## src/rtl/toggle_edge_counter.sv

```systemverilog
// Counts rising edges of a toggle-counter output as a modulo-(MAX+1) count.
// A small run/halt FSM gates counting, and a one-cycle carry marks each wrap.
module toggle_edge_counter #(
   parameter int unsigned WIDTH = 4,
   parameter int unsigned MAX   = 9
) (
   input  logic             clk,
   input  logic             reset,
   input  logic             toggle_in,
   input  logic             start,
   input  logic             stop,
   input  logic             clear,
   output logic [WIDTH-1:0] count,
   output logic             carry,
   output logic             running
);

   typedef enum logic [1:0] {
      StIdle = 2'b00,
      StRun  = 2'b01,
      StHalt = 2'b10
   } state_e;

   localparam logic [WIDTH-1:0] MaxCount = WIDTH'(MAX);

   state_e           state_q, state_d;
   logic             in_q;
   logic [WIDTH-1:0] count_q, count_d;
   logic             carry_q, carry_d;
   logic             running_q, running_d;
   logic             rise;

   assign rise = toggle_in & ~in_q;

   always_comb begin
      state_d = state_q;
      count_d = count_q;
      carry_d = 1'b0;
      if (clear) begin
         // Clear wins over everything, including a coincident rise.
         state_d = StIdle;
         count_d = '0;
      end else begin
         case (state_q)
            StIdle: begin
               count_d = '0;
               if (start) state_d = StRun;
            end
            StRun: begin
               if (rise) begin
                  if (count_q == MaxCount) begin
                     count_d = '0;
                     carry_d = 1'b1;
                  end else begin
                     count_d = count_q + WIDTH'(1);
                  end
               end
               if (stop && !start) state_d = StHalt;
            end
            StHalt: begin
               if (start) state_d = StRun;
            end
            default: begin
               state_d = StIdle;
               count_d = '0;
            end
         endcase
      end
      running_d = (state_d == StRun);
   end

   always_ff @(posedge clk or posedge reset) begin
      if (reset) begin
         state_q   <= StIdle;
         in_q      <= 1'b0;
         count_q   <= '0;
         carry_q   <= 1'b0;
         running_q <= 1'b0;
      end else begin
         state_q   <= state_d;
         in_q      <= toggle_in;
         count_q   <= count_d;
         carry_q   <= carry_d;
         running_q <= running_d;
      end
   end

   assign count   = count_q;
   assign carry   = carry_q;
   assign running = running_q;

endmodule
```

## config.mk

```make
export PLATFORM = ihp-sg13g2
export DESIGN_NAME = toggle_edge_counter
export DESIGN_NICKNAME = d
export VERILOG_FILES = /design/src/rtl/toggle_edge_counter.sv
export SDC_FILE = /design/constraint.sdc
export NUM_CORES = 1
export LEC_CHECK = 0
export ABC_AREA = 0
export BUFFER_PORTS_ARGS = -buffer_cell sg13g2_buf_2
export CORE_AREA = 35 35 98 101
export CTS_BUF_LIST = sg13g2_buf_8
export CTS_CLUSTER_SIZE = 5
export DETAILED_ROUTE_END_ITERATION = 7
export DIE_AREA = 0 0 133 136
export PLACE_DENSITY = 0.33
export SYNTH_ARGS = -nofsm -noshare
export SYNTH_HDL_FRONTEND = slang
export SYNTH_SLANG_ARGS = --single-unit
```

## constraint.sdc

```tcl
create_clock -name clk -period 2.7 [get_ports clk]
set_clock_uncertainty 0.1 [all_clocks]
set_input_delay 0.54 -clock clk [delete_from_list [all_inputs] [get_ports clk]]
set_output_delay 0.54 -clock clk [all_outputs]
set_load 0.005 [all_outputs]
```

==> results of run 1 <==
==> state kept, by name, indices dropped and copies added, names as in the netlist <==
| name | count |
|---|---|
| in_q | 1 |
| count | 4 |
| state_q | 1 |
| running | 1 |
| carry | 1 |
==> logic make-up after synthesis <==
group / Yosys count / synth area share, %
compound gates: 14 / 18.0
xor+xnor: 1 / 1.94
buf+inv: 7 / 5.10
flops: 8 / 52.4
simple gates: 17 / 22.6
==> metal layers <==
metal   wire length, µm  up-vias
Metal5                0        -
Metal4                0        0
Metal3              899        0
Metal2              726      151
Metal1                -      195
==> worst max-delay path: cells and delay by family <==
family / cells / cell delay, ns
buffers and inverters: 1 / 0.06
AND/OR/NAND/NOR: 1 / 0.15
AO/OA/AOI/OAI: 3 / 0.34
==> cell type report <==
| cell class | count | area [µm²] |
|---|---|---|
| multi-input cells | 32 | 318 |
| fillers | 277 | 2880 |
| flip-flops and latches | 8 | 392 |
| inverters | 7 | 38.1 |
| clock buffers | 3 | 70.8 |
| repair buffers | 11 | 99.8 |
==> worst paths after layout <==
kind                                 start  endpoint  slack (ns)  cells past startpoint
worst max register to register  state_q[1]  count[2]        1.73                      4
worst min-delay path              count[3]     carry        0.22                      2
worst min register to register    count[3]     carry        0.22                      2
worst max-delay path             toggle_in  count[2]        1.51                      5
max in group asynchronous            reset     carry        1.77                      2
min in group asynchronous            reset      in_q        0.71                      2
==> power breakdown <==
group	internal [W]	switching [W]	total [W]
Sequential	0.000163	0.00000173	0.000164
Clock	0.0000815	0.0000316	0.000113
Combinational	0.00000589	0.00000771	0.0000136
==> through the flow <==
stage                     cell area, µm²  total power (W)  util (%)
final                                918         0.000291      24.1
after global placement               847         0.000180      22.3
after CTS                            918         0.000295      24.1
after floorplan                      748         0.000173         -
after global routing                 918         0.000303      24.1
after detailed placement             847         0.000180      22.3
==> cells in the final DEF (no fill, tap or decap) <==
master | synthesis | layout
nand2_1 | 2 | 2
nor3_1 | 2 | 2
xnor2_1 | 1 | 1
a221oi_1 | 1 | 1
nand2b_1 | 4 | 4
buf_8 | 0 | 3
nand3b_1 | 1 | 1
dfrbpq_1 | 8 | 8
nand2b_2 | 1 | 1
a22oi_1 | 1 | 1
a21oi_1 | 6 | 6
nand3_1 | 1 | 1
nor2_1 | 2 | 2
nor2b_1 | 3 | 3
o21ai_1 | 6 | 6
nor4_2 | 1 | 1
inv_1 | 7 | 7
buf_2 | 0 | 11
==> summary by stage, run 1 <==
Status
The run finished with clean final reports.

Clock tree
Once the clock tree was built, the setup fixing pass inserted 0 buffers. After clock tree synthesis, the clock-pin slew on the worst setup and hold paths is 0.02 ns. For the worst-skew pair, the clock arrives at the later sink with an insertion delay of approximately 0.12 ns. In this run, CTS created clock tree buffers numbering 3. The number of levels in the clock H-tree is 1. The clock tree from TritonCTS is done. The clock passes through at most 2 buffers.

The cell sitting at the root of the clock tree is a buf_8. The number of gates resized after CTS is 0. The tree built by TritonCTS fans out to 8 sinks. The count of hold-fix buffers inserted at cts is 0.

Floorplanning
The core box area is between 3000 and 4000 µm². In this run the vertical extent of the chip is around 140 µm. The initial standard-cell utilization of the core is between 10% and 20%. 12 I/O pins were placed. After floorplanning, the core was divided into 16 placement rows.

Measured along the x axis, the die boundary spans 133 µm. During tapcell insertion the tool placed 0 well taps. The die covers 18100 µm².

Finish
The repair_antennas step left the layout with diodes totalling 0. The share of cells above drive strength 1 is 26.2%. The area growth from synthesis to layout is 22.8%. At the end of the flow, the number of nets in the layout was 69.

The finished layout holds a little over 60 standard cells, fillers aside.

STA
Hold timing on the final database bottoms out at a slack of 0.222 ns. Setup repair after global routing left no endpoint under its margin. The total negative slack for setup checks is 0 ns. The number of max-fanout violations in the final report is 0.

The worst path uses approximately 44% of the clock period. The maximum operating frequency is between 800 and 900 MHz. The total count of hold-check failures in the final report was 0. The slack of the critical path is around 1.5 ns. After layout, the minimum clock period comes to 1.19 ns.

The relative slew slack is roughly nine tenths. The measured slew at the worst slew-check pin is around 0.23 ns. The max-slew violation count is 0.

Setup violations remaining at the end of the flow were counted as 0.

Yosys
The proportion of netlist area held by the largest area contributor is roughly 52%. The proportion of synthesized chip area in sequential cells is between 50% and 60%. The gate count after technology mapping is 47.

Synthesis instantiated 16 different standard cells from the library. Ranked by total cell area, the synthesized netlist is headed by dfrbpq_1 (52%), a21oi_1 (7.3%), o21ai_1 (7.3%). Each instance of the synthesized netlist takes up on average between 15 and 20 µm². The cell type with the highest aggregate area in the netlist is dfrbpq_1.

The post-synthesis register bit count is 8. By count the netlist is led by dfrbpq_1 (8), inv_1 (7), a21oi_1 (6), o21ai_1 (6), nand2b_1 (4). The post-synthesis instance area is between 700 and 800 µm².

The top flip-flop cell by instance count after synthesis is dfrbpq_1. The yosys synthesis warning count is 1. dfrbpq_1 is the most common cell in the netlist. The number of nets produced by synthesis is 53.

Route
The number of DRC violations after detailed-routing iteration 0 is 6. The via count is roughly 350. The count of nets left with antenna violations once routing finished came out at 0. The via density per instance is between 5 and 6. The number of remaining DRC errors is 0. The final layout contains routed wiring with a total length of between 1.5 and 2 mm. The number of iterations in the first detailed-routing pass is 4. Dividing the detail-routed wire length by the instance count gives between 20 and 30 µm.

Job
The number of max-cap violations is 0.

Place
Once detailed placement completed, the half-perimeter wirelength came to 1.30 mm. At the placement stage, the worst setup path has a slack of 1.38 ns. At the end of routability-driven placement, the weighted congestion stood at approximately 0.48. Buffers placed on the I/O ports in this run total 11. In this run, placement finished with an instance count of 58.

Hold path
The worst hold path belongs to the class reg -> reg.

Global routing
The global routing Metal3 resource utilization is under 10%. The most crowded layer after global routing is Metal3. The Metal2 track demand over resource in global routing is under 10%. Entering global routing, the biggest net connects 9 pins. Summed over all layers, the global routing overflow is 0.

The global router's overall resource usage is under 10%. The wire length of the first global-routing pass is roughly 2.5 mm. For this run, global-route usage on Metal4 was measured as 0%. The number of antenna violations at the first check in global routing is 0.

The number of global-route vias before repair is about 370.

Setup path
The critical path is of the in -> reg type. The data required time at the worst endpoint is 2.60 ns. The worst setup path is launched from a primary input. Traced cell by cell, the critical path runs through buf_2 > nor2b_1 > o21ai_1 > a22oi_1 > a21oi_1. Of all nets on the critical path, the largest fanout is 3. On the worst path, the slowest cell contributes a delay of ~0.15 ns.

The capturing element type of the critical path is a flop. At the worst endpoint, the arrival time is ~1.1 ns. The slowest cell on the critical path is nor2b_1.

Power and ir drop
The worst-case IR drop observed on VDD is 0.00125 V. Summed over all cells, the static leakage comes to roughly 180 nW. The power per cell area is 317 nW/µm².
Power figures use the tool's default switching activity.
==> run 2, diff against run 1 <==
PLACE_DENSITY = 0.34   (was 0.33)
clock period = 1 ns   (was 2.7 ns; I/O delays follow)
==> summary by stage, run 2 (same netlist as run 1, synthesis figures left out) <==
Place
Port buffering added 11 buffers. The instance area after placement is between 800 and 900 µm². After legalization and detailed placement, the total HPWL measured roughly 1.4 mm. At the end of routability-driven placement, the weighted congestion stood at between 0.4 and 0.5.

Setup path
The worst setup path is launched from a flop. Traced cell by cell, the critical path runs through nand2b_2 > o21ai_1 > a22oi_1 > a21oi_1. The largest single stage delay on the critical path is around 0.19 ns.

The startpoint identified for the worst register-to-register timing path is state_q[1]. The slowest cell on the critical path is dfrbpq_2. The worst register-to-register path has a depth of 4. Following the worst setup path forward leads to its endpoint at count[2]. The register-to-register path setup slack is between 0.07 and 0.08 ns. In this run the critical register-to-register path is captured at count[2]. Along the worst path, the maximum fanout reaches 5. At the worst endpoint, the required time is approximately 0.9 ns. The critical path is of the reg -> reg type. The arrival time of the worst setup path is around 0.82 ns. In this run the worst setup path begins at state_q[1]. The capturing element type of the critical path is a flop.

Route
Detailed routing placed a total of between 10 and 15 µm of wire on Metal4. For this run, the detailed router's first-pass iteration total came to 3. After detailed routing, the number of remaining DRC violations is 0. For this block, the via count after detailed routing is about 380.

The number of DRC violations after detailed-routing iteration 0 is 11. The wire length per cell is 26.3 µm. Summed over all nets, wire length on Metal3 after detailed routing comes to about 940 µm. The number of nets with antenna violations after detailed routing is 0. For this block, wires on Metal2 add up to between 700 and 800 µm. After detailed routing, no signal wire sits above Metal4.

For this block, the routed nets add up to around 1.7 mm of wire. After detailed routing, the number of vias per cell comes to ~5.8.

STA
The total count of hold-check failures in the final report came to 0. Setup violations remaining at the end of the flow were counted as 0. The relative slew slack is 90.5%.

After layout, the minimum clock period comes to 0.926 ns. The number of max-fanout violations in the final report came to 0. For the pin with the worst max-slew slack, the measured transition is 0.238 ns. After routing, the total negative slack on setup checks comes to 0 ns. For this run, the top clock speed supported by timing is between 1000 and 1500 MHz. The max-slew violation count is 0. The fraction of the cycle the final worst path needs is 92.6%. Setup repair after global routing left no endpoint under its margin.

The worst hold slack is 0.0766 ns.

Global routing
The number of antenna violations at the first check in global routing was 0. The global router's overall resource usage is around 1.5%. Entering global routing, the biggest net connects 9 pins. The number of global-route vias before repair is ~400. The leftover overflow at the end of global routing is 0. The wire length of the first global-routing pass is roughly 2.6 mm.

Floorplanning
The horizontal extent of the die is approximately 130 µm. Once the floorplan was initialized, standard cells occupied between 10% and 20% of the core. The number of top-level pins is 12. The core region is around 3800 µm². The vertical die dimension is about 140 µm. The tap cell count is 0. The full die area is around 18000 µm².

The initialized floorplan defines 16 standard-cell rows.

Finish
Leaving out fill and tap cells, the most frequent cells in the layout are buf_2 (12), inv_1 (7), dfrbpq_1 (7), o21ai_1 (6), a21oi_1 (6). The area of combinational cells with multiple inputs is between 300 and 400 µm². The number of diodes added for antenna fixing is 0. The final-layout fill cell count is around 280. After the last flow step, the layout net total stands at 74. The library cell used most frequently in the layout, excluding fill and tap cells, is buf_2. The register with the most flip-flops in the layout has 4 of them. Summing all flip-flop and latch instances after layout gives around 390 µm². The finished cells cover roughly 960 µm². The share of cells above drive strength 1 is ~27%. Relative to the synthesized area, the layout overhead comes to 28.2%.

Power and ir drop
The maximum vdd ir drop is 0.00432 V. The power per cell area is 826 nW/µm². For this design the static power due to leakage is roughly 180 nW. The total power of the final layout is a little under 0.0008 W.

Status
The run finished with clean final reports.

Clock tree
Clock tree synthesis inserted a total of 3 buffers. The count of hold-fix buffers inserted at cts is 0. Clock-pin slew was measured on the worst setup and hold paths at roughly 0.02 ns. The clock reaches the later pin of the worst-skew pair after roughly 0.12 ns. The clock net in this run drives a total of 8 sinks. The cell sitting at the root of the clock tree is a buf_8. The number of levels in the clock H-tree is 1. The longest clock path from root to sink contains 2 buffers.

TritonCTS built the clock tree.

Hold path
The type of the most critical hold path is in -> reg.

Job
The number of max-cap violations is 0.
## run 2: cell count changes in the layout (fill, tap and decap cells not counted), sizes merged
cell / previous run / this run
buf: 14 / 19
## run 2: worst min path at each step
stage / from / cells after the start / to / slack (ns)
6_report: toggle_in / 1 / in_q / 0.08
5_1_grt: toggle_in / 1 / in_q / 0.07
4_1_cts: toggle_in / 1 / in_q / 0.07
3_5_place_dp: toggle_in / 1 / in_q / 0.20
3_3_place_gp: toggle_in / 1 / in_q / 0.20
2_1_floorplan: toggle_in / 0 / in_q / 0.13
## run 2: cell type report
class / count / share of cell area, %
flip-flops and latches: 8 / 41.1
multi-input cells: 32 / 33.1
repair buffers: 16 / 14.4
clock buffers: 3 / 7.39
inverters: 7 / 3.98
## run 2: what timing repair did
action / 4_1_cts / 5_1_grt
setup buffers: 0 / 1
setup endpoints to repair: 0 / 2
gates resized for setup: 0 / 1
## run 2: critical path: cells and delay by family, from the launching register on
kind | cells | cell delay, ns
AOI/OAI and AO/OA | 3 | 0.37
DFF | 1 | 0.19
and+or+nand+nor | 1 | 0.14
## run 2: power breakdown
part | switching, W | internal, W
clock network | 0.0000855 | 0.000220
registers | 0.00000342 | 0.000440
logic | 0.0000238 | 0.0000187
## run 2: through the flow
stage,cells,worst slack [ns],utilization [%]
6_report,66,0.0744,25.2
5_1_grt,66,0.0156,25.2
4_1_cts,65,0.0324,25.0
3_5_place_dp,62,0.0404,23.1
3_3_place_gp,62,-0.00194,23.1
2_1_floorplan,47,0.153,-
## run 2: layer usage
| layer | GRT usage, % | up-vias |
|---|---|---|
| Metal4 | 0 | 0 |
| Metal5 | 0 | - |
| Metal2 | 2.99 | 175 |
| Metal1 | - | 204 |
| Metal3 | 2.85 | 2 |
==> run 3, diff against run 2 <==
CELL_PAD_IN_SITES_DETAIL_PLACEMENT = 1   (was default)
CELL_PAD_IN_SITES_GLOBAL_PLACEMENT = 2   (was default)
CTS_BUF_LIST = sg13g2_buf_16   (was sg13g2_buf_8)
PLACE_DENSITY = 0.5   (was 0.34)
==> summary by stage, run 3 (same netlist as run 1, synthesis figures left out) <==
Place
The number of port buffers is 11. The congestion estimate from routability-driven global placement came to roughly 0.46. Timing analysis after detailed placement gives a worst setup slack of about 0.05 ns. The HPWL reported at the end of detailed placement is 1.42 mm.

Floorplanning
In this run the core area contains 16 standard-cell rows. The core box area is ~3800 µm². 12 I/O pins were placed. The floorplan step defined a die boundary enclosing 18100 µm². The initial standard-cell utilization of the core is between 10% and 20%. From bottom edge to top edge, the die measures between 100 and 150 µm. The horizontal extent of the die is ~130 µm. The flow inserted 0 tap cells.

Route
The detailed router finished its first iteration with 14 violations. The via count is around 360. The post-detailed-routing wire length is 1.75 mm. After detailed routing, the average wire length per cell comes to 26.5 µm.

The via density per instance is ~5.5. The number of remaining DRC errors is 0. The number of iterations in the first detailed-routing pass is 3. The count of nets left with antenna violations once routing finished came out at 0.

Power and ir drop
Across the VDD grid, the largest voltage drop is a little under 0.004 V. The power per cell area is roughly 1000 nW/µm². For this design the static power due to leakage is around 170 nW.

STA
The total negative slack for setup checks is 0 ns. The max-slew violation count is 0. The number of max-fanout violations in the final report is 0. Setup violations remaining at the end of the flow were counted as 0. The total count of hold-check failures in the final report is 0. The fraction of the cycle the final worst path needs is between 90% and 100%.

Static timing analysis puts the maximum clock frequency at around 1100 MHz. The worst path meets setup with around 0.087 ns of slack. The relative slew slack is around 91%. The clock period minus final worst setup slack is 0.913 ns.

Setup repair after global routing left no endpoint under its margin. The measured slew at the worst slew-check pin is approximately 0.23 ns.

Finish
The share of cells above drive strength 1 is between 20% and 30%. Leaving out fill and tap cells, the most frequent cell in the layout is buf_2. The sequential cells in the finished layout cover a total of between 300 and 400 µm². In the final layout, the multi-input gates occupy roughly 320 µm². The area growth from synthesis to layout is 36.4%. The number of diodes added for antenna fixing is 0. The post-layout net count is 74.

The layout has around 290 filler cells. The flip-flop count of the largest register after layout is 4. Leaving out fill and tap cells, the most frequent cells in the layout are buf_2 (11), dfrbpq_1 (8), inv_1 (7), o21ai_1 (6), a21oi_1 (6).

Setup path
The type of the worst setup path is reg -> reg. The worst register-to-register path has a setup slack of a little under 0.09 ns. The worst setup path is launched from a flop. The count of cells along the worst register-to-register path is 4. Data on the critical path arrives at its endpoint at ~0.81 ns. The highest net fanout along the worst path is 5. The startpoint identified for the worst register-to-register timing path is state_q[1]. The worst setup path is captured at a flop.

The data required time at the worst endpoint is about 0.9 ns. The worst register-to-register path ends at count[2].

Clock tree
The number of clock buffers inserted by TritonCTS is 3. The later pin in the worst-skew pair is clocked with a latency of 0.12 ns. In this run the clock root is driven by a buf_16. In this run the deepest clock path goes through 2 buffers. The clock-pin slew on the worst setup and hold paths is roughly 0.020 ns.

TritonCTS built the clock tree. For this design, the CTS-stage hold fixing added 0 buffers. The number of levels in the clock H-tree is 1.

The number of clock sinks is 8.

Global routing
The pin count of the biggest net entering global routing is 9. The leftover overflow at the end of global routing is 0. For this run, the total global-route usage over all layers was measured as 1.46%. The number of antenna violations at the first check in global routing was 0.

The first global-routing pass estimated approximately 2.6 mm of wire. The number of global-route vias before repair is just over 400.

Hold path
The hold-critical path depth is 1. The startpoint identified for the worst hold timing path is toggle_in. The path with the worst hold slack has its endpoint at in_q. The type of the most critical hold path is in -> reg.

Status
The flow ran to the end, and the final reports show no timing, DRC or antenna violations.

Job
Across the run, the number of max-cap violations was 0.
-- run 3: how the worst max path moves through the flow --
stage                    start       end  cells after the start
global route        state_q[1]  count[2]                      4
detailed placement   toggle_in  count[2]                      5
global placement     toggle_in     carry                      5
finish              state_q[1]  count[2]                      4
floorplan              running  count[2]                      4
CTS                 state_q[1]  count[2]                      4
-- run 3: where the power goes --
group | total (W) | internal [W] | switching, W
combinational | 0.0000420 | 0.0000183 | 0.0000237
clock | 0.000549 | 0.000435 | 0.000113
sequential | 0.000442 | 0.000440 | 0.00000253
-- run 3: cell type report --
| cell class | count | area share, % |
|---|---|---|
| clock buffer | 3 | 13.3 |
| inverter | 7 | 3.74 |
| multi-input combinational | 32 | 31.1 |
| sequential | 8 | 38.4 |
| timing repair buffer | 16 | 13.3 |
-- run 3: routing by layer --
metal	track usage [%]	wire, µm	up-vias	part of all wire [%]
Metal1	-	-	203	-
Metal2	2.97	790	157	45
Metal3	2.87	949	2	54
Metal4	0	10	0	0.57
Metal5	0	0	-	0
-- run 3: metrics by stage --
stage | utilization [%] | cell area (µm²) | instances | power (W) | hold WS (ns)
after global placement | 23.0 | 876 | 62 | 0.000488 | 0.202
after floorplan | - | 748 | 47 | 0.000467 | 0.132
after global routing | 26.8 | 1020 | 66 | 0.00106 | 0.0767
after CTS | 26.6 | 1010 | 65 | 0.00104 | 0.0764
final | 26.8 | 1020 | 66 | 0.00103 | 0.0818
after detailed placement | 23.0 | 876 | 62 | 0.000487 | 0.207
-- run 3: critical path, stage by stage (launching register included) --
cell and delay, ns:
dfrbpq_1 0.19, nand2b_2 0.15, o21ai_1 0.17, a22oi_1 0.11, a21oi_1 0.07
-- run 3: timing repair --
action / in CTS / in global routing
setup endpoints to repair: 0 / 3
resized for setup: 0 / 0
setup buffers: 0 / 1
